The PDK used here is IHP SG13G2 with a modified .lib file: the timing, capacitance and power values were changed, while the .lef, .gds and wire RC files are unchanged. All results below are for the modified .lib, and differ from what the original PDK gives.

<file path="config.mk">
export PLATFORM = ihp-sg13g2
export DESIGN_NAME = scarv_uart_rx
export DESIGN_NICKNAME = d
export VERILOG_FILES = /design/src/rtl/scarv_uart_rx.sv
export SDC_FILE = /design/constraint.sdc
export NUM_CORES = 1
export LEC_CHECK = 0
export BUFFER_PORTS_ARGS = -buffer_cell sg13g2_buf_2
export CAP_MARGIN = 20
export CORE_AREA = 18 18 98 93
export CTS_BUF_LIST = sg13g2_buf_8
export DETAILED_ROUTE_END_ITERATION = 10
export DIE_AREA = 0 0 116 111
export HOLD_SLACK_MARGIN = 0.08
export LIB_FILES = /design/modified/sg13g2_stdcell_typ_1p20V_25C.lib
export PLACE_DENSITY = 0.81
export SLEW_MARGIN = 5
export SYNTH_ARGS = -nofsm -noshare
export SYNTH_HDL_FRONTEND = slang
export SYNTH_SLANG_ARGS = --single-unit
</file>
<file path="constraint.sdc">
create_clock -name f_clk -period 1.35 [get_ports f_clk]
set_clock_uncertainty 0.1 [all_clocks]
set_input_delay 0.2025 -clock f_clk [delete_from_list [all_inputs] [get_ports f_clk]]
set_output_delay 0.2025 -clock f_clk [all_outputs]
set_load 0.005 [all_outputs]
</file>
<file path="src/rtl/scarv_uart_rx.sv">
// -----------------------------------------------------------------------------
// scarv_uart_rx
//
// UART receiver for an asynchronous 8N1 / 8N2 serial line. The line is
// synchronised into the f_clk domain, each frame is sampled at mid-bit, and
// completed bytes are offered on a valid/ready handshake.
//
// Parameters
//   UART_BIT_RATE   line bit rate in bits/s
//   UART_CLK_HZ     f_clk frequency in Hz
//   UART_STOP_BITS  stop bits per frame (1 or 2)
//
// Ports
//   f_clk         in   single clock, all logic runs in this domain
//   sys_reset     in   asynchronous active-high reset
//   uart_rxd      in   serial input, idle high, asynchronous to f_clk
//   rx_data       out  received byte (LSB first on the line)
//   rx_valid      out  rx_data holds an unconsumed byte
//   rx_ready      in   consumer takes the byte when rx_valid & rx_ready
//   rx_frame_err  out  one-cycle pulse: a stop bit was sampled low
//   rx_overrun    out  one-cycle pulse: a byte completed while the previous
//                      one was still unconsumed (the new byte is dropped)
// -----------------------------------------------------------------------------
module scarv_uart_rx #(
    parameter int UART_BIT_RATE  = 256_000,
    parameter int UART_CLK_HZ    = 50_000_000,
    parameter int UART_STOP_BITS = 1
) (
    input  logic       f_clk,
    input  logic       sys_reset,
    input  logic       uart_rxd,
    output logic [7:0] rx_data,
    output logic       rx_valid,
    input  logic       rx_ready,
    output logic       rx_frame_err,
    output logic       rx_overrun
);

    localparam int CPB  = UART_CLK_HZ / UART_BIT_RATE;
    localparam int HALF = CPB / 2;
    localparam int CW   = $clog2(CPB) + 1;

    localparam logic [CW-1:0] CNT_HALF_LAST = CW'(HALF - 1);
    localparam logic [CW-1:0] CNT_BIT_LAST  = CW'(CPB - 1);
    localparam logic [1:0]    STOP_LAST     = 2'(UART_STOP_BITS - 1);

    generate
        if (CPB < 4) begin : g_bad_cpb
            $error("scarv_uart_rx: clocks per bit must be at least 4");
        end
        if ((UART_STOP_BITS < 1) || (UART_STOP_BITS > 2)) begin : g_bad_stop
            $error("scarv_uart_rx: UART_STOP_BITS must be 1 or 2");
        end
    endgenerate

    typedef enum logic [2:0] {
        ST_IDLE      = 3'd0,
        ST_START     = 3'd1,
        ST_DATA      = 3'd2,
        ST_STOP      = 3'd3,
        ST_WAIT_HIGH = 3'd4
    } state_t;

    state_t          state_r;
    state_t          state_nxt_s;

    logic            sync_meta_r;
    logic            rxs_r;
    logic [CW-1:0]   cnt_r;
    logic [2:0]      bit_idx_r;
    logic [1:0]      stop_idx_r;
    logic            stop_err_r;
    logic [7:0]      shift_r;

    logic            cnt_clr_s;
    logic            shift_en_s;
    logic            stop_en_s;
    logic            deliver_s;
    logic            ferr_s;
    logic            accept_s;

    // Two-flop synchroniser; resets to the idle (high) line level.
    always_ff @(posedge f_clk or posedge sys_reset) begin
        if (sys_reset) begin
            sync_meta_r <= 1'b1;
            rxs_r       <= 1'b1;
        end else begin
            sync_meta_r <= uart_rxd;
            rxs_r       <= sync_meta_r;
        end
    end

    // FSM state register.
    always_ff @(posedge f_clk or posedge sys_reset) begin
        if (sys_reset) begin
            state_r <= ST_IDLE;
        end else begin
            state_r <= state_nxt_s;
        end
    end

    // FSM next-state and datapath strobes. Every transition also clears cnt,
    // so each state starts counting from zero.
    always_comb begin
        state_nxt_s = state_r;
        cnt_clr_s   = 1'b0;
        shift_en_s  = 1'b0;
        stop_en_s   = 1'b0;
        deliver_s   = 1'b0;
        ferr_s      = 1'b0;
        case (state_r)
            ST_IDLE: begin
                if (!rxs_r) begin
                    state_nxt_s = ST_START;
                    cnt_clr_s   = 1'b1;
                end else begin
                    state_nxt_s = ST_IDLE;
                end
            end
            ST_START: begin
                // Re-check the start bit at its middle to reject glitches.
                if (cnt_r == CNT_HALF_LAST) begin
                    cnt_clr_s   = 1'b1;
                    state_nxt_s = rxs_r ? ST_IDLE : ST_DATA;
                end else begin
                    state_nxt_s = ST_START;
                end
            end
            ST_DATA: begin
                if (cnt_r == CNT_BIT_LAST) begin
                    cnt_clr_s  = 1'b1;
                    shift_en_s = 1'b1;
                    if (bit_idx_r == 3'd7) begin
                        state_nxt_s = ST_STOP;
                    end else begin
                        state_nxt_s = ST_DATA;
                    end
                end else begin
                    state_nxt_s = ST_DATA;
                end
            end
            ST_STOP: begin
                if (cnt_r == CNT_BIT_LAST) begin
                    cnt_clr_s = 1'b1;
                    stop_en_s = 1'b1;
                    if (stop_idx_r == STOP_LAST) begin
                        // Final stop sample: fold in this sample directly
                        // since stop_err_r only updates at the clock edge.
                        if (stop_err_r || !rxs_r) begin
                            ferr_s      = 1'b1;
                            state_nxt_s = ST_WAIT_HIGH;
                        end else begin
                            deliver_s   = 1'b1;
                            state_nxt_s = ST_IDLE;
                        end
                    end else begin
                        state_nxt_s = ST_STOP;
                    end
                end else begin
                    state_nxt_s = ST_STOP;
                end
            end
            ST_WAIT_HIGH: begin
                // Hold off until the line recovers so a break is not
                // reinterpreted as a stream of zero frames.
                if (rxs_r) begin
                    cnt_clr_s   = 1'b1;
                    state_nxt_s = ST_IDLE;
                end else begin
                    state_nxt_s = ST_WAIT_HIGH;
                end
            end
            default: begin
                cnt_clr_s   = 1'b1;
                state_nxt_s = ST_IDLE;
            end
        endcase
    end

    // Bit-period counter, bit/stop indices, stop error flag and shift register.
    always_ff @(posedge f_clk or posedge sys_reset) begin
        if (sys_reset) begin
            cnt_r      <= {CW{1'b0}};
            bit_idx_r  <= 3'd0;
            stop_idx_r <= 2'd0;
            stop_err_r <= 1'b0;
            shift_r    <= 8'h00;
        end else begin
            if (cnt_clr_s) begin
                cnt_r <= {CW{1'b0}};
            end else if ((state_r == ST_START) || (state_r == ST_DATA) ||
                         (state_r == ST_STOP)) begin
                cnt_r <= cnt_r + CW'(1);
            end else begin
                cnt_r <= cnt_r;
            end

            if (state_r == ST_START) begin
                bit_idx_r <= 3'd0;
            end else if (shift_en_s) begin
                bit_idx_r <= bit_idx_r + 3'd1;
            end else begin
                bit_idx_r <= bit_idx_r;
            end

            if (state_r == ST_DATA) begin
                stop_idx_r <= 2'd0;
                stop_err_r <= 1'b0;
            end else if (stop_en_s) begin
                stop_idx_r <= stop_idx_r + 2'd1;
                stop_err_r <= stop_err_r | ~rxs_r;
            end else begin
                stop_idx_r <= stop_idx_r;
                stop_err_r <= stop_err_r;
            end

            // LSB arrives first: shift in at the top, after eight shifts
            // bit 0 sits at the bottom.
            if (shift_en_s) begin
                shift_r <= {rxs_r, shift_r[7:1]};
            end else begin
                shift_r <= shift_r;
            end
        end
    end

    assign accept_s = rx_valid & rx_ready;

    // Output registers: byte hand-off, overrun and frame-error pulses.
    always_ff @(posedge f_clk or posedge sys_reset) begin
        if (sys_reset) begin
            rx_data      <= 8'h00;
            rx_valid     <= 1'b0;
            rx_frame_err <= 1'b0;
            rx_overrun   <= 1'b0;
        end else begin
            rx_frame_err <= ferr_s;
            rx_overrun   <= deliver_s & rx_valid & ~rx_ready;
            if (deliver_s && (!rx_valid || rx_ready)) begin
                rx_data  <= shift_r;
                rx_valid <= 1'b1;
            end else if (accept_s) begin
                rx_data  <= rx_data;
                rx_valid <= 1'b0;
            end else begin
                rx_data  <= rx_data;
                rx_valid <= rx_valid;
            end
        end
    end

endmodule

</file>
<file path="ihp-sg13g2_excerpts/config.mk">
# Excerpt of ihp-sg13g2/config.mk
# The design's config.mk overrides what is set with ?=.
export DONT_USE_CELLS += \
sg13g2_lgcp_1 \
sg13g2_sighold \
sg13g2_slgcp_1 \
sg13g2_dfrbp_2
export IO_PLACER_V ?= Metal2
export IO_PLACER_H ?= Metal3
export MIN_ROUTING_LAYER    ?= Metal2
export MAX_ROUTING_LAYER    ?= Metal5
</file>
<file path="ihp-sg13g2_excerpts/tech.lef">
# Excerpt of ihp-sg13g2/lef/sg13g2_tech.lef
LAYER Metal1
  TYPE ROUTING ;
  DIRECTION HORIZONTAL ;
  PITCH 0.42 ;
  WIDTH 0.16 ;
END Metal1
LAYER Metal2
  TYPE ROUTING ;
  DIRECTION VERTICAL ;
  PITCH 0.48 ;
  WIDTH 0.20 ;
END Metal2
LAYER Metal3
  TYPE ROUTING ;
  DIRECTION HORIZONTAL ;
  PITCH 0.42 ;
  WIDTH 0.20 ;
END Metal3
LAYER Metal4
  TYPE ROUTING ;
  DIRECTION VERTICAL ;
  PITCH 0.48 ;
  WIDTH 0.20 ;
END Metal4
LAYER Metal5
  TYPE ROUTING ;
  DIRECTION HORIZONTAL ;
  PITCH 0.42 ;
  WIDTH 0.20 ;
END Metal5
# Excerpt of ihp-sg13g2/lef/sg13g2_stdcell.lef
SITE CoreSite
  CLASS CORE ;
  SIZE 0.48 BY 3.78 ;
END CoreSite
</file>
<file path="ihp-sg13g2_excerpts/setRC.tcl">
# Excerpt of ihp-sg13g2/setRC.tcl
# Resistance in kohm and capacitance in pF, per um of wire. Final timing uses extracted values instead.
set_layer_rc -layer Metal2 -resistance 2.53519E-03 -capacitance 1.69121E-04
set_layer_rc -layer Metal3 -resistance 1.54329E-03 -capacitance 1.82832E-04
set_layer_rc -layer Metal4 -resistance 6.31424E-04 -capacitance 1.66454E-04
set_layer_rc -layer Metal5 -resistance 6.84051E-04 -capacitance 8.57431E-05
set_wire_rc -signal -resistance 2.07259E-03 -capacitance 1.73072E-04
set_wire_rc -clock -resistance 2.48603E-03 -capacitance 1.44812E-04
</file>
<file path="ihp-sg13g2_excerpts/modified/cells.lib">
/* Modified .lib (not the original IHP SG13G2 values) */
/* An excerpt, not the whole library; the values are the modified ones that the flow read. It holds,
   for a selection of cell families, the type with the most total area after synthesis of run 1. It
   also covers part of the worst setup path after layout of run 1. Delay tables are given for some
   arcs of that path, cut to the rows and columns near its slews and loads. Where several tables fit
   an arc's edges, the slowest sets its delay; tables that set no delay on this path are left out.
   Further tables are examples, with their first few index points only. Everything else is left out.
   */
/* /design/modified/sg13g2_stdcell_typ_1p20V_25C.lib (modified) */
library (sg13g2_stdcell_typ_1p20V_25C) {
  delay_model : table_lookup;
  capacitive_load_unit (1,pf);
  leakage_power_unit : "1pW";
  time_unit : "1ns";
  voltage_unit : "1V";
  nom_voltage : 1.2;
  power_lut_template (POWER_7x7ds1) {
    variable_1 : input_transition_time;
    variable_2 : total_output_net_capacitance;
  }
  lu_table_template (TIMING_DELAY_7x7ds1) {
    variable_1 : input_net_transition;
    variable_2 : total_output_net_capacitance;
  }
  power_lut_template (passive_POWER_7x1ds1) {
    variable_1 : input_transition_time;
  }
  cell (sg13g2_a21o_1) {
    area : 12.7008;
    cell_leakage_power : 136.135;
    pin (X) {
      direction : "output";
      function : "((A1*A2)+B1)";
      max_capacitance : 0.3;
      timing () {
        related_pin : "A2";
        timing_sense : positive_unate;
        timing_type : combinational;
        when : "!B1";
        cell_fall (TIMING_DELAY_7x7ds1) {
          index_1 ("0.0186, 0.0966, 0.174");
          index_2 ("0.001, 0.0234");
          values ( \
            "0.0613373, 0.10067", \
            "0.0804004, 0.120135", \
            "0.0936673, 0.134241" \
          );
        }
      }
    }
    pin (A1) {
      direction : "input";
      capacitance : 0.0026904;
      rise_capacitance : 0.00268288;
      fall_capacitance : 0.00269794;
    }
    pin (A2) {
      direction : "input";
      capacitance : 0.00277927;
      rise_capacitance : 0.00282288;
      fall_capacitance : 0.00273565;
    }
    pin (B1) {
      direction : "input";
      capacitance : 0.00260531;
      rise_capacitance : 0.002669;
      fall_capacitance : 0.00254164;
    }
  }
  cell (sg13g2_and2_1) {
    area : 9.072;
    cell_leakage_power : 97.7031;
    pin (X) {
      direction : "output";
      function : "(A*B)";
      max_capacitance : 0.3;
      timing () {
        related_pin : "A";
        timing_sense : positive_unate;
        timing_type : combinational;
        cell_rise (TIMING_DELAY_7x7ds1) {
          index_1 ("0.0186, 0.0966, 0.174");
          index_2 ("0.001, 0.0234");
          values ( \
            "0.0662975, 0.135082", \
            "0.0984872, 0.168245", \
            "0.119611, 0.190195" \
          );
        }
      }
    }
    pin (A) {
      direction : "input";
      capacitance : 0.00256799;
      rise_capacitance : 0.00256981;
      fall_capacitance : 0.00256615;
    }
    pin (B) {
      direction : "input";
      capacitance : 0.00256148;
      rise_capacitance : 0.00261539;
      fall_capacitance : 0.00250757;
    }
  }
  cell (sg13g2_buf_1) {
    area : 7.2576;
    pin (X) {
      direction : "output";
      function : "A";
      max_capacitance : 0.3;
      timing () {
        related_pin : "A";
        timing_sense : positive_unate;
        timing_type : combinational;
        cell_rise (TIMING_DELAY_7x7ds1) {
          index_1 ("0.0966, 0.174, 0.3294");
          index_2 ("0.0234, 0.039");
          values ( \
            "0.125352, 0.162015", \
            "0.143454, 0.180048", \
            "0.170271, 0.206796" \
          );
        }
      }
    }
    pin (A) {
      direction : "input";
      capacitance : 0.00196915;
      rise_capacitance : 0.00199468;
      fall_capacitance : 0.00194362;
    }
  }
  cell (sg13g2_buf_8) {
    area : 23.5872;
    cell_leakage_power : 457.175;
    pin (X) {
      direction : "output";
      function : "A";
      max_capacitance : 2.4;
    }
    pin (A) {
      direction : "input";
      capacitance : 0.00745223;
      rise_capacitance : 0.0075767;
      fall_capacitance : 0.00732777;
    }
  }
  cell (sg13g2_dfrbpq_1) {
    area : 48.9888;
    cell_leakage_power : 464.57;
    pin (Q) {
      direction : "output";
      function : "IQ";
      max_capacitance : 0.3;
      timing () {
        related_pin : "CLK";
        timing_sense : non_unate;
        timing_type : rising_edge;
        cell_fall (TIMING_DELAY_7x7ds1) {
          index_1 ("0.0186, 0.0966");
          index_2 ("0.0234, 0.039, 0.0648");
          values ( \
            "0.204936, 0.238856, 0.294842", \
            "0.241916, 0.275971, 0.331927" \
          );
        }
      }
    }
    pin (CLK) {
      direction : "input";
      capacitance : 0.00265889;
      rise_capacitance : 0.00285058;
      fall_capacitance : 0.00243526;
      internal_power () {
        rise_power (passive_POWER_7x1ds1) {
          index_1 ("0.0186, 0.0966, 0.174");
          values ( \
            "0.0156865, 0.0151379, 0.0151754" \
          );
        }
      }
    }
    pin (D) {
      direction : "input";
      capacitance : 0.00136284;
      rise_capacitance : 0.00135315;
      fall_capacitance : 0.00137253;
    }
    pin (RESET_B) {
      direction : "input";
      capacitance : 0.00488319;
      rise_capacitance : 0.00489273;
      fall_capacitance : 0.00487524;
    }
    ff (IQ,IQN) {
      clear : "RESET_B'";
      clocked_on : "CLK";
      next_state : "D";
    }
  }
  cell (sg13g2_inv_1) {
    area : 5.4432;
    cell_leakage_power : 54.1828;
    pin (Y) {
      direction : "output";
      function : "!(A)";
      max_capacitance : 0.3;
      timing () {
        related_pin : "A";
        timing_sense : negative_unate;
        timing_type : combinational;
        cell_rise (TIMING_DELAY_7x7ds1) {
          index_1 ("0.0186, 0.0966");
          index_2 ("0.001, 0.0234");
          values ( \
            "0.0129558, 0.053485", \
            "0.025095, 0.0802488" \
          );
        }
      }
    }
    pin (A) {
      direction : "input";
      capacitance : 0.00278143;
      rise_capacitance : 0.00283162;
      fall_capacitance : 0.00273124;
    }
  }
  cell (sg13g2_mux2_1) {
    area : 18.144;
    cell_leakage_power : 135.486;
    pin (X) {
      direction : "output";
      function : "(!S*A0)+(S*A1)";
      max_capacitance : 0.3;
      timing () {
        related_pin : "A0";
        timing_sense : positive_unate;
        timing_type : combinational;
        cell_rise (TIMING_DELAY_7x7ds1) {
          index_1 ("0.0186, 0.0966, 0.174");
          index_2 ("0.001, 0.0234");
          values ( \
            "0.0451022, 0.0854183", \
            "0.0653764, 0.105882", \
            "0.0791729, 0.120189" \
          );
        }
      }
      internal_power () {
        related_pin : "S";
        rise_power (POWER_7x7ds1) {
          index_1 ("0.0186, 0.0966, 0.174");
          index_2 ("0.001, 0.0234, 0.039");
          values ( \
            "0.00980291, 0.010214, 0.0102437", \
            "0.00970426, 0.0100945, 0.0101575", \
            "0.00967057, 0.00998431, 0.0100508" \
          );
        }
      }
    }
    pin (A0) {
      direction : "input";
      capacitance : 0.00264152;
      rise_capacitance : 0.00268186;
      fall_capacitance : 0.00260118;
    }
    pin (A1) {
      direction : "input";
      capacitance : 0.00274038;
      rise_capacitance : 0.00278056;
      fall_capacitance : 0.0027002;
    }
    pin (S) {
      direction : "input";
      capacitance : 0.00479779;
      rise_capacitance : 0.00484176;
      fall_capacitance : 0.00475383;
    }
  }
  cell (sg13g2_nand2_1) {
    area : 7.2576;
    cell_leakage_power : 71.4961;
    pin (Y) {
      direction : "output";
      function : "!(A*B)";
      max_capacitance : 0.3;
      timing () {
        related_pin : "A";
        timing_sense : negative_unate;
        timing_type : combinational;
        cell_rise (TIMING_DELAY_7x7ds1) {
          index_1 ("0.0186, 0.0966");
          index_2 ("0.001, 0.0234, 0.039");
          values ( \
            "0.0149939, 0.0573278, 0.0858634", \
            "0.0288457, 0.0854786, 0.115032" \
          );
        }
      }
    }
    pin (A) {
      direction : "input";
      capacitance : 0.0031168;
      rise_capacitance : 0.00316185;
      fall_capacitance : 0.00307176;
    }
    pin (B) {
      direction : "input";
      capacitance : 0.00321637;
      rise_capacitance : 0.00334371;
      fall_capacitance : 0.00308902;
    }
  }
  cell (sg13g2_nor2_1) {
    area : 7.2576;
    cell_leakage_power : 38.1448;
    pin (Y) {
      direction : "output";
      function : "!(A+B)";
      max_capacitance : 0.3;
      timing () {
        related_pin : "A";
        timing_sense : negative_unate;
        timing_type : combinational;
        cell_rise (TIMING_DELAY_7x7ds1) {
          index_1 ("0.0186, 0.0966");
          index_2 ("0.001, 0.0234, 0.039");
          values ( \
            "0.0281051, 0.115854, 0.176006", \
            "0.0439591, 0.136707, 0.197061" \
          );
        }
      }
    }
    pin (A) {
      direction : "input";
      capacitance : 0.00310149;
      rise_capacitance : 0.00307242;
      fall_capacitance : 0.00313056;
    }
    pin (B) {
      direction : "input";
      capacitance : 0.00297744;
      rise_capacitance : 0.00305263;
      fall_capacitance : 0.00290225;
    }
  }
  cell (sg13g2_o21ai_1) {
    area : 9.072;
    cell_leakage_power : 105.111;
    pin (Y) {
      direction : "output";
      function : "!((A1+A2)*B1)";
      max_capacitance : 0.3;
      timing () {
        related_pin : "A1";
        timing_sense : negative_unate;
        timing_type : combinational;
        cell_fall (TIMING_DELAY_7x7ds1) {
          index_1 ("0.0966, 0.174");
          index_2 ("0.001, 0.0234");
          values ( \
            "0.0505164, 0.121823", \
            "0.0620213, 0.142346" \
          );
        }
      }
      internal_power () {
        related_pin : "B1";
        rise_power (POWER_7x7ds1) {
          index_1 ("0.0186, 0.0966");
          index_2 ("0.001, 0.0234");
          values ( \
            "0.00222672, 0.00290197", \
            "0.00202507, 0.00259164" \
          );
        }
      }
    }
    pin (A1) {
      direction : "input";
      capacitance : 0.00330412;
      rise_capacitance : 0.0033949;
      fall_capacitance : 0.00321334;
    }
    pin (A2) {
      direction : "input";
      capacitance : 0.00327379;
      rise_capacitance : 0.00345699;
      fall_capacitance : 0.00309059;
    }
    pin (B1) {
      direction : "input";
      capacitance : 0.00314544;
      rise_capacitance : 0.00323363;
      fall_capacitance : 0.00305725;
    }
  }
  cell (sg13g2_or2_1) {
    area : 9.072;
    cell_leakage_power : 81.5754;
    pin (X) {
      direction : "output";
      function : "(A+B)";
      max_capacitance : 0.3;
    }
    pin (A) {
      direction : "input";
      capacitance : 0.00227125;
      rise_capacitance : 0.00226256;
      fall_capacitance : 0.00227993;
    }
    pin (B) {
      direction : "input";
      capacitance : 0.00211335;
      rise_capacitance : 0.00216104;
      fall_capacitance : 0.00206565;
    }
  }
  cell (sg13g2_or4_2) {
    area : 16.3296;
    pin (X) {
      direction : "output";
      function : "(A+B+C+D)";
      max_capacitance : 0.6;
      timing () {
        related_pin : "B";
        timing_sense : positive_unate;
        timing_type : combinational;
        cell_fall (TIMING_DELAY_7x7ds1) {
          index_1 ("0.0186, 0.0966");
          index_2 ("0.001, 0.0468, 0.078");
          values ( \
            "0.233526, 0.342116, 0.388701", \
            "0.260855, 0.369376, 0.41576" \
          );
        }
      }
    }
    pin (A) {
      direction : "input";
      capacitance : 0.00236249;
      rise_capacitance : 0.00237231;
      fall_capacitance : 0.00235265;
    }
    pin (B) {
      direction : "input";
      capacitance : 0.00229552;
      rise_capacitance : 0.00232506;
      fall_capacitance : 0.00226598;
    }
    pin (C) {
      direction : "input";
      capacitance : 0.00226642;
      rise_capacitance : 0.00231124;
      fall_capacitance : 0.0022216;
    }
    pin (D) {
      direction : "input";
      capacitance : 0.00218782;
      rise_capacitance : 0.00228453;
      fall_capacitance : 0.0020911;
    }
  }
  cell (sg13g2_xor2_1) {
    area : 14.5152;
    cell_leakage_power : 118.283;
    pin (X) {
      direction : "output";
      function : "(A^B)";
      max_capacitance : 0.3;
      timing () {
        related_pin : "A";
        timing_sense : non_unate;
        timing_type : combinational;
        cell_rise (TIMING_DELAY_7x7ds1) {
          index_1 ("0.0186, 0.0966");
          index_2 ("0.001, 0.0234");
          values ( \
            "0.0369975, 0.12012", \
            "0.0550239, 0.140973" \
          );
        }
      }
    }
    pin (A) {
      direction : "input";
      capacitance : 0.00511329;
      rise_capacitance : 0.00517415;
      fall_capacitance : 0.00505242;
    }
    pin (B) {
      direction : "input";
      capacitance : 0.00457069;
      rise_capacitance : 0.00464293;
      fall_capacitance : 0.00449846;
    }
  }
}
</file>
The following results are with the modified .lib, not the original.
**Word-level counts from Yosys, hierarchy flattened**

Cells that the tools add are included.

- Output and inout bits: 11
- Memories: 0
- Memory bits (read-only): 0
- RAM bits: 0
- Input port bits: 4
- Bits in registers: 39
- Word-level logic and storage cells: 77
- Bits in latches: 0

- Reduce and logical (&&, ||, !) cells: 14
- $lt $le $gt $ge: 0
- Multiplexer cells: 35
- Shifts and indexed selects: 0
- Div/mod/pow operators: 0
- Eq/ne operators: 7
- Multipliers: 0
- $add $sub $neg: 3
- Bitwise gates (word level): 6

Operators with widths:

| kind | number |
|---|---|
| $mux W3 | 7 |
| $mux W1 | 20 |
| $mux W9 | 2 |
| $pmux W3 S5 | 1 |
| $add A9 B1 Y9 const B | 1 |
| $eq A9 B7 Y1 const B | 1 |
| $eq A9 B8 Y1 const B | 1 |
| $mux W2 | 4 |
| $reduce_bool A2 Y1 | 4 |
| $eq A3 B2 Y1 const B | 2 |
| $eq A3 B3 Y1 const B | 2 |
| $logic_or A1 B1 Y1 | 4 |
| $pmux W1 S4 | 1 |
| $add A3 B1 Y3 const B | 1 |
| $and A1 B1 Y1 | 3 |
| $eq A3 B1 Y1 const B | 1 |
| $logic_not A3 Y1 | 1 |
| $add A2 B1 Y2 const B | 1 |
| $logic_not A1 Y1 | 2 |
| $logic_not A2 Y1 | 1 |
| $not A1 Y1 | 2 |
| $reduce_or A2 Y1 | 1 |
| $logic_and A1 B1 Y1 | 1 |
| $or A1 B1 Y1 | 1 |

**Logic depth before layout (Yosys ltp)**

Gate-level depths: netlist of run 1.

- Depth in word-level cells: 8
- Gate-level depth with buffers: 7
- Gate-level depth less buffers: 5

**Worst setup path after synthesis of run 1**

OpenSTA, ideal clock, no wires.

- Path kind: register to register
- Start: register cnt_r[0]
- End: register cnt_r[5]
- Path buffers: 2
- Arrival: 0.933 ns
- Slack: 0.204 ns
- Required time: 1.137 ns
- Clock period less this slack: 1.146 ns
- Stages on the path, launching flop included: 8
- Library setup time: 0.113 ns
- Cells stage by stage: dfrbpq_1 buf_8 or4_2 or2_1 a221oi_1 buf_8 o21ai_1 a21o_1

- Cells in the longest elaborated chain, start to end: 4
- Elaborated cells on any way between the ends: 9
- Those cells by class: add/sub: 1; eq/ne: 2; mux: 5; reduce/logical: 1

RTL lines:

| element | line | RTL |
|---|---|---|
| start: declaration | 69 | `logic [CW-1:0] cnt_r;` |
| start signal: assignment | 183 | `cnt_r <= {CW{1'b0}};` |
| start signal: assignment | 190 | `cnt_r <= {CW{1'b0}};` |
| start signal: assignment | 193 | `cnt_r <= cnt_r + CW'(1);` |
| branches (longest 4 deep; another with $add A9 B1 Y9) | - |  |

Parallel ways; which one is timed is not known. The select of a mux whose other input is x is not followed.
A chain may end at the register's enable or synchronous reset.

**Worst setup path after layout of run 1**

- Start: register cnt_r[2]
- End: register cnt_r[4]

Same word-level chain as after synthesis.

**Use of the excerpt's cells after synthesis of run 1**

Cells by type:

| library cell | number | total area (um2) |
|---|---|---|
| dfrbpq_1 | 39 | 1910.6 |
| mux2_1 | 15 | 272.2 |
| o21ai_1 | 12 | 108.9 |
| nand2_1 | 14 | 101.6 |
| nor2_1 | 13 | 94.3 |
| a21o_1 | 6 | 76.2 |
| inv_1 | 11 | 59.9 |
| xor2_1 | 4 | 58.1 |
| buf_8 | 2 | 47.2 |
| and2_1 | 5 | 45.4 |
| or2_1 | 4 | 36.3 |
| buf_1 | 3 | 21.8 |
| or4_2 | 1 | 16.3 |
| other types (16) | 46 | 484.3 |
| all cells | 175 | 3332.9 |

**Cell delays on the worst setup path of the routed design of run 1**

With extracted wires. A load is pins plus wire; the timer also models wire resistance, so a delay can differ from the table's value at that load.

- Path kind: register to register
- Launch clock arrival: 0.1291 ns

Arc by arc:

| library cell | timing arc | edge in and out | input wire delay (ns) | input transition (ns) | load capacitance (pF) | arc delay (ns) | output arrival (ns) |
|---|---|---|---|---|---|---|---|
| dfrbpq_1 | CLK->Q | rise->fall | 0.0000 | 0.0221 | 0.0240 | 0.2077 | 0.3368 |
| or4_2 | B->X | fall->fall | 0.0003 | 0.0778 | 0.0176 | 0.2935 | 0.6306 |
| or2_1 | B->X | fall->fall | 0.0002 | 0.0764 | 0.0075 | 0.1326 | 0.7634 |
| a221oi_1 | B2->Y | fall->rise | 0.0000 | 0.0416 | 0.0119 | 0.1300 | 0.8934 |
| buf_1 | A->X | rise->rise | 0.0002 | 0.1272 | 0.0328 | 0.1544 | 1.0480 |
| o21ai_1 | A1->Y | rise->fall | 0.0001 | 0.1172 | 0.0059 | 0.0696 | 1.1177 |
| a21o_1 | A2->X | fall->fall | 0.0001 | 0.0426 | 0.0023 | 0.0695 | 1.1872 |

- Arrival: 1.1872 ns
- Required time: 1.2690 ns
- Slack: 0.0817 ns

The following results are with the modified .lib, not the original.
==> results.yml, run 1 <==
sta:
  drv_fanout: 0
  period_share_pct: 93.9
  slew_headroom_pct: 91.9
  hold_viol_final: 0
  rsz0062_at_grt: "no"
  worstMarginPinSlew_ns: 0.203
  fmax_ghz: 0.788
  setup_violations: 0
  hold_slack_ns: 0.0887
  fin_tns_setup_ns: 0
  fin_ws_ns: 0.0817
  fin_crit_ns: 1.27
  slew_viol_final: 0
clocking:
  numCtsBuffers: 9
  cts_tree: "built"
  cts_buffer_depth: 2
  cts_resized: 0
  cts_setup_buffers: 0
  ctsHoldBuffers: 1
  clk_latency_ns: 0.13
  cts_htree_levels: 3
  cts_sinks: 39
  clk_pin_slew_ns: 0.02
  clockRootBuffer: "buf_8"
power:
  p_clk_share_pct: 24.5
  p_sw_mw: 0.498
  ir_worst_vdd_mv: 5.04
  power_mw: 3.76
  power.density_nw_per_um2: 1010
  pwr-share-seq_pct: 66.6
  power.internal_mw: 3.26
  power_frac_comb_pct: 8.9
  p_leak_nw: 113
  swShare_pct: 13.2
flow_run:
  maxCapViolCount: 0
layout:
  utilization_pct: 65.0
  layout-drive-gt1-share_pct: 13.9
  diodes: 0
  final_common_cell: "dfrbpq_1"
  finalNetCount: 213
  final.fill_count: 275
  instances_no_fill: 208
  area_growth_pct: 11.6
  final_area_sq_um: 3720
  mostFrequentLayoutCells: "39 x dfrbpq_1, 15 x mux2_1, 15 x buf_2, 14 x nand2_1"
floorplan:
  fp-row-count: 19
  num_tap_cells: 0
  coreArea_sq_um: 5720
  dieArea_sq_um: 12900
  initial_core_util_pct: 58.2
  die_y_um: 111
  ios: 15
  die_w_um: 116
setup_path:
  critical_path.max_stage_delay_ns: 0.29
  cpMaxStageDelayCell: "or4_2"
  cp_cell_sequence: "or4_2 > or2_1 > a221oi_1 > buf_1 > o21ai_1 > a21o_1"
  worstPathRequired_ns: 1.27
  start_kind: "flop"
  path_class: "flop to flop"
  cp-end-kind: "flop"
  cp_data_arrival_time_ns: 1.19
  critical_path_peak_fanout: 7
  crit_buf_inv: 1
  crit_family: "simple AND/OR/NAND/NOR gates"
synthesis:
  yosysUniqueCellTypes: 29
  synth_area_sq_um: 3330
  synth_warnings: 1
  syn-num-nets: 179
  synth.avg_cell_area_sq_um: 19.0
  synth-seq-cells: 39
  ys_seq_area_share_pct: 57.3
  syn_inst: 175
detailed_routing:
  drt_wl_total_um: 5160
  via_per_inst: 6.70
  initialDrtViolationCount: 182
  vias: 1394
  postRouteAntennaNets: 0
  route.detailed.drc: 0
  first_pass_iters: 4
  post_drt_wl_per_cell_um: 24.8
place:
  place_ws_ns: 0.0966
  io_buffers: 14
  dpl-instance-area_sq_um: 3490
  dpl.cell_count: 197
  place.gp.congestion: 0.483
  dp_hpwl_um: 3840
grt:
  grt-ovfl-total: 0
  first_global_vias: 1450
  grt_pass1_wl_um: 8820
  antenna_found_initial: 0
  grt_usage_pct: 6.00
  grt_max_degree: 9
status:
  status: "completed"
min_path:
  hp-class: "flop to flop"
[final cells by class]
class	instances	area [sq um]	area share [%]
multi-input combinational	119	1280	34.5
sequential	39	1910	51.4
clock buffer	9	212	5.71
clock inverter	1	5.44	0.146
timing repair buffer	29	247	6.63
inverter	11	59.9	1.61
[registers in the layout (all words and copies together) (netlist names)]
register      flops
bit_idx_r         3
rx_valid          1
stop_idx_r        2
stop_err_r        1
sync_meta_r       1
rxs_r             1
state_r           3
rx_frame_err      1
rx_overrun        1
shift_r           8
cnt_r             9
rx_data           8
[layer usage]
layer,GRT usage [%],wire (um),vias up
Metal1,-,-,712
Metal5,0,40,-
Metal4,0.112,189,5
Metal2,16.4,2870,634
Metal3,8.64,2060,43
[final timing paths]
| check | start | endpoint | slack (ns) | cells past startpoint |
|---|---|---|---|---|
| hold reg to reg | sync_meta_r$_DFF_PP1_ | rxs_r$_DFF_PP1_ | 0.09 | 0 |
| min in group asynchronous | sys_reset | stop_err_r$_DFFE_PP0P_ | 0.19 | 2 |
| setup / recovery | cnt_r[2]$_DFFE_PP0P_ | cnt_r[4]$_DFFE_PP0P_ | 0.08 | 6 |
| hold / removal | sync_meta_r$_DFF_PP1_ | rxs_r$_DFF_PP1_ | 0.09 | 0 |
| max in group asynchronous | sys_reset | cnt_r[8]$_DFFE_PP0P_ | 0.58 | 4 |
| setup reg to reg | cnt_r[2]$_DFFE_PP0P_ | cnt_r[4]$_DFFE_PP0P_ | 0.08 | 6 |
[power groups by stage]
stage / Combinational [mW] / Sequential, mW / Clock [mW]
3_5_place_dp: 0.323 / 2.52 / 0
6_report: 0.333 / 2.51 / 0.922
2_1_floorplan: 0.298 / 2.49 / 0
5_1_grt: 0.371 / 2.51 / 0.981
4_1_cts: 0.332 / 2.50 / 0.940
3_3_place_gp: 0.308 / 2.51 / 0
[synth_stat cells (all sizes together)]
cell / instances / share of area (%)
nor3: 7 / 2.1
nor2: 13 / 2.8
mux2: 15 / 8.2
and4: 1 / 0.49
nand2b: 4 / 1.1
xor2: 4 / 1.7
xnor2: 2 / 0.87
nand3: 8 / 2.2
nor4: 3 / 0.98
nand3b: 3 / 1.1
nand2: 15 / 3.4
nand4: 4 / 1.3
o21ai: 12 / 3.3
a21oi: 5 / 1.4
a22oi: 3 / 0.98
a21o: 6 / 2.3
and2: 5 / 1.4
buf: 6 / 2.3
dfrbpq: 39 / 57
or4: 1 / 0.49
inv: 11 / 1.8
or3: 1 / 0.44
a221oi: 1 / 0.44
or2: 4 / 1.1
nor2b: 2 / 0.54
[cells by family (layout without fill, tap and decap cells)]
| kind of cell | count (synthesis) | after routing | synth area share, % |
|---|---|---|---|
| AOI/OAI and AO/OA | 27 | 27 | 8.33 |
| xor gates and xnor gates | 6 | 6 | 2.61 |
| muxes | 15 | 15 | 8.17 |
| DFF | 39 | 39 | 57.3 |
| and+or+nand+nor | 71 | 71 | 19.4 |
| buffers and inverters | 17 | 50 | 4.14 |
No activity file was read; power rests on OpenSTA's default activity.
==> run 2: changes to the inputs <==
--- a/config.mk
+++ b/config.mk
@@ -7,10 +7,10 @@
 export LEC_CHECK = 0
 export BUFFER_PORTS_ARGS = -buffer_cell sg13g2_buf_2
 export CAP_MARGIN = 20
-export CORE_AREA = 18 18 98 93
+export CORE_AREA = 18 18 94 97
 export CTS_BUF_LIST = sg13g2_buf_8
 export DETAILED_ROUTE_END_ITERATION = 10
-export DIE_AREA = 0 0 116 111
+export DIE_AREA = 0 0 112 115
 export HOLD_SLACK_MARGIN = 0.08
 export LIB_FILES = /design/modified/sg13g2_stdcell_typ_1p20V_25C.lib
 export PLACE_DENSITY = 0.81
The following results are with the modified .lib, not the original.
==> run 2 against run 1 <==
Register-to-register slack better by 0.02 ns. Global-route usage up 0.45 points. Utilization up 0.45 points. Fmax up 1.3%. Largest cell class unchanged. Largest power group unchanged.
==> results.yml, run 2 (synthesis gave the netlist of run 1 again) <==
floorplan:
  fp-row-count: 20
  dieArea_sq_um: 12900
  die_y_um: 115
  coreArea_sq_um: 5700
  initial_core_util_pct: 58.5
  die_w_um: 112
  ios: 15
  num_tap_cells: 0
setup_path:
  cp-end-kind: "flop"
  start_kind: "flop"
  cpMaxStageDelayCell: "or4_2"
  rr_startpoint: "cnt_r[2]$_DFFE_PP0P_"
  crit_family: "simple AND/OR/NAND/NOR gates"
  r2r_setup_slack_ns: 0.1
  path_class: "flop to flop"
  critical_path_peak_fanout: 8
  worstPathRequired_ns: 1.27
  critical_path.max_stage_delay_ns: 0.29
  cpMostUsedCell: "or2_1"
  r2r-end: "cnt_r[7]$_DFFE_PP0P_"
  ff2ff_path_depth: 6
  cp_data_arrival_time_ns: 1.17
  crit_buf_inv: 1
  cp_cell_sequence: "or4_2 > or2_1 > a221oi_1 > buf_1 > or2_1 > a22oi_1"
grt:
  grt_usage_pct: 6.44
  grt_pass1_wl_um: 8830
  grt-ovfl-total: 0
  antenna_found_initial: 0
  first_global_vias: 1418
  grt_max_degree: 9
layout:
  diodes: 0
  finalNetCount: 214
  instances_no_fill: 209
  area_growth_pct: 11.9
  mostFrequentLayoutCells: "39 x dfrbpq_1, 16 x buf_2, 15 x mux2_1, 14 x nand2_1"
  largest_reg_flops: 9
  layout-drive-gt1-share_pct: 14.4
  largestRegisters: "cnt_r x9, rx_data x8, shift_r x8"
  final_common_cell: "dfrbpq_1"
  regMostFlops: "cnt_r"
min_path:
  whs_endpoint: "rxs_r$_DFF_PP1_"
  worstHoldPathCells: 0
  worstHoldStart: "sync_meta_r$_DFF_PP1_"
  hp-class: "flop to flop"
clocking:
  cts_sinks: 39
  cts_setup_buffers: 0
  cts_htree_levels: 3
  cts_tree: "built"
  ctsHoldBuffers: 1
  clk_pin_slew_ns: 0.02
  cts_buffer_depth: 2
  numCtsBuffers: 9
  cts_resized: 0
  clockRootBuffer: "buf_8"
  clk_latency_ns: 0.13
sta:
  rsz0062_at_grt: "no"
  fin_ws_ns: 0.0975
  fin_crit_ns: 1.25
  fmax_ghz: 0.798
  slew_headroom_pct: 92.7
  fin_tns_setup_ns: 0
  period_share_pct: 92.8
  drv_fanout: 0
  hold_viol_final: 0
  worstMarginPinSlew_ns: 0.184
  slew_viol_final: 0
  setup_violations: 0
detailed_routing:
  post_drt_wl_per_cell_um: 25.2
  first_pass_iters: 4
  drt_wl_total_um: 5270
  initialDrtViolationCount: 110
  via_per_inst: 6.62
  postRouteAntennaNets: 0
  route.detailed.drc: 0
  vias: 1383
place:
  dp_hpwl_um: 4000
  dpl.cell_count: 198
  io_buffers: 14
  place_ws_ns: 0.116
  place.gp.congestion: 0.459
flow_run:
  maxCapViolCount: 0
power:
  ir_worst_vdd_mv: 5.49
  p_leak_nw: 109
  power.density_nw_per_um2: 1010
status:
  status: "completed"
run 2: cell types whose count changed in the layout (fill, tap and decap cells not counted):
| cell | previous run | this run |
|---|---|---|
| buf_2 | 15 | 16 |
run 2: cell type report:
class / instances / area [sq um]
fillers: 283 / 1970
flip-flops and latches: 39 / 1910
multi-input cells: 119 / 1280
repair buffers: 30 / 256
clock buffers: 9 / 212
inverters: 11 / 59.9
clock inverters: 1 / 5.44
run 2: worst max-delay path by stage:
stage                              start              endpoint  slack [ns]  depth (start not counted)
floorplan           cnt_r[0]$_DFFE_PP0P_  cnt_r[5]$_DFFE_PP0P_        0.20                          7
global placement    cnt_r[2]$_DFFE_PP0P_  cnt_r[7]$_DFFE_PP0P_        0.15                          6
detailed placement  cnt_r[2]$_DFFE_PP0P_  cnt_r[7]$_DFFE_PP0P_        0.12                          6
CTS                 cnt_r[2]$_DFFE_PP0P_  cnt_r[7]$_DFFE_PP0P_        0.11                          6
global route        cnt_r[2]$_DFFE_PP0P_  cnt_r[7]$_DFFE_PP0P_        0.02                          6
finish              cnt_r[2]$_DFFE_PP0P_  cnt_r[7]$_DFFE_PP0P_         0.1                          6
run 2: stage by stage:
step / area, sq um / power [mW] / hold slack, ns / util, %
6_report: 3730 / 3.76 / 0.0878 / 65.4
5_1_grt: 3730 / 3.87 / 0.0940 / 65.4
4_1_cts: 3730 / 3.77 / 0.0898 / 65.4
3_5_place_dp: 3490 / 2.84 / 0.0837 / 61.3
3_3_place_gp: 3490 / 2.81 / 0.0811 / 61.3
2_1_floorplan: 3330 / 2.79 / 0.0796 / -
run 2: per-layer routing:
metal   up-vias  wire length, um  GRT usage (%)  part of all wire (%)
Metal5        -                5              0                 0.095
Metal4        2              287          0.350                   5.4
Metal3       59             2110           9.25                    40
Metal2      611             2870           17.4                    54
Metal1      711                -              -                     -
run 2: power breakdown:
group | total, mW | switching [mW] | internal (mW)
combinational | 0.325 | 0.148 | 0.177
sequential | 2.50 | 0.0742 | 2.43
clock | 0.930 | 0.270 | 0.659
total | 3.76 | 0.492 | 3.26
==> run 3: changes to the inputs <==
==> constraint.sdc (replaced) <==
create_clock -name f_clk -period 1.6 [get_ports f_clk]
set_clock_uncertainty 0.1 [all_clocks]
set_input_delay 0.24 -clock f_clk [delete_from_list [all_inputs] [get_ports f_clk]]
set_output_delay 0.24 -clock f_clk [all_outputs]
set_load 0.005 [all_outputs]
The following results are with the modified .lib, not the original.
==> run 3 against run 2 <==
Setup slack improved by 0.15 ns. Critical path depth unchanged. Via count is 4.6% lower. Global-route usage down 0.32 points. First-iteration DRC count is 37% lower. Critical path type unchanged. Sequential share of layout area up 0.86 points. Power fell by 16%. Final cell count down 3.3%.
==> results.yml, run 3 (synthesis gave the netlist of run 1 again) <==
layout:
  layout-drive-gt1-share_pct: 14.4
  mostFrequentLayoutCells: "39 x dfrbpq_1, 15 x mux2_1, 15 x buf_2, 14 x nand2_1, 13 x nor2_1"
  area_growth_pct: 10.0
  regArea_sq_um: 1910
  finalNetCount: 207
  multi_input_area_sq_um: 1280
  largest_reg_flops: 9
  final_common_cell: "dfrbpq_1"
  regMostFlops: "cnt_r"
  diodes: 0
  largestRegisters: "cnt_r x9, rx_data x8, shift_r x8"
  final.fill_count: 273
  utilization_pct: 64.4
clocking:
  cts_buffer_depth: 2
  cts_setup_buffers: 0
  cts_tree: "built"
  cts_resized: 0
  ctsHoldBuffers: 0
  cts_sinks: 39
  clockRootBuffer: "buf_8"
  clk_pin_slew_ns: 0.02
  numCtsBuffers: 9
  clk_latency_ns: 0.13
  cts_htree_levels: 3
grt:
  first_global_vias: 1402
  grt_max_degree: 9
  grt_pass1_wl_um: 8490
  grt_usage_pct: 6.12
  grt-ovfl-total: 0
  antenna_found_initial: 0
floorplan:
  die_w_um: 112
  coreArea_sq_um: 5700
  die_y_um: 115
  num_tap_cells: 0
  ios: 15
  dieArea_sq_um: 12900
  initial_core_util_pct: 58.5
  fp-row-count: 20
power:
  power.density_nw_per_um2: 862
  p_leak_nw: 114
  ir_worst_vdd_mv: 4.24
sta:
  fin_crit_ns: 1.36
  setup_violations: 0
  period_share_pct: 84.8
  hold_viol_final: 0
  slew_viol_final: 0
  worstMarginPinSlew_ns: 0.295
  rsz0062_at_grt: "no"
  slew_headroom_pct: 88.2
  fmax_ghz: 0.737
  drv_fanout: 0
  fin_tns_setup_ns: 0
setup_path:
  worstPathRequired_ns: 1.52
  cp-end-kind: "flop"
  crit_family: "simple AND/OR/NAND/NOR gates"
  cp_cell_sequence: "or4_2 > or2_1 > a221oi_1 > buf_1 > o21ai_1 > a21o_1"
  start_kind: "flop"
  ff2ff_path_depth: 6
  path_class: "flop to flop"
  critical_path_peak_fanout: 8
  cpMaxStageDelayCell: "or4_2"
  critical_path.max_stage_delay_ns: 0.31
  cp_data_arrival_time_ns: 1.28
  crit_cells: 6
  crit_buf_inv: 1
place:
  io_buffers: 14
  place.gp.congestion: 0.458
  dp_hpwl_um: 3720
detailed_routing:
  first_pass_iters: 4
  route.detailed.drc: 0
  initialDrtViolationCount: 69
  drt_wl_total_um: 5010
  post_drt_wl_per_cell_um: 24.8
  vias: 1319
  wirelength_metal2_um: 2730
  metal4WireLength_um: 119
  via_per_inst: 6.53
  metal3RoutedLength_um: 2160
  postRouteAntennaNets: 0
min_path:
  hp-class: "input pin to flop"
  worstHoldPathCells: 2
flow_run:
  maxCapViolCount: 0
status:
  status: "completed"
run 3: worst paths after layout:
path / start / end / slack [ns]
setup / recovery: cnt_r[0]$_DFFE_PP0P_ / cnt_r[4]$_DFFE_PP0P_ / 0.24
hold / removal: uart_rxd / sync_meta_r$_DFF_PP1_ / 0.09
setup reg to reg: cnt_r[0]$_DFFE_PP0P_ / cnt_r[4]$_DFFE_PP0P_ / 0.24
hold reg to reg: sync_meta_r$_DFF_PP1_ / rxs_r$_DFF_PP1_ / 0.09
max in group asynchronous: sys_reset / stop_idx_r[0]$_DFFE_PP0P_ / 0.78
min in group asynchronous: sys_reset / shift_r[4]$_DFFE_PP0P_ / 0.27
run 3: area by class of cell:
cell class,count,area share [%]
timing repair buffer,23,5.29
clock buffer,9,5.79
sequential,39,52.1
inverter,11,1.63
clock inverter,1,0.148
multi-input combinational,119,35.0
run 3: worst reg2reg max path: cells and delay by family (launching register included):
family          cells  stage delay [ns]
simple gates        2             0.44
compound gates      3             0.33
flops               1             0.22
buf+inv             1             0.16
run 3: routing by layer:
metal / vias up / track usage (%) / share of wire [%]
Metal5: - / 0 / 0
Metal3: 24 / 9.14 / 43
Metal4: 0 / 0 / 2.4
Metal1: 691 / - / -
Metal2: 604 / 16.4 / 54
run 3: power breakdown:
part | switching (mW) | internal (mW) | total (mW)
combinational | 0.115 | 0.142 | 0.257
clock | 0.232 | 0.557 | 0.788
sequential | 0.0679 | 2.05 | 2.12
total | 0.415 | 2.75 | 3.16
run 3: per-stage QoR:
| step | hold slack (ns) | power [mW] | std cells | instance area (sq um) | worst slack, ns |
|---|---|---|---|---|---|
| after floorplan | 0.0796 | 2.35 | 175 | 3330 | 0.454 |
| after detailed placement | 0.0904 | 2.38 | 192 | 3450 | 0.259 |
| after global routing | 0.0852 | 3.25 | 202 | 3670 | 0.163 |
| final | 0.0924 | 3.16 | 202 | 3670 | 0.243 |
| after CTS | 0.0861 | 3.17 | 202 | 3670 | 0.253 |
| after global placement | 0.0813 | 2.37 | 192 | 3450 | 0.316 |
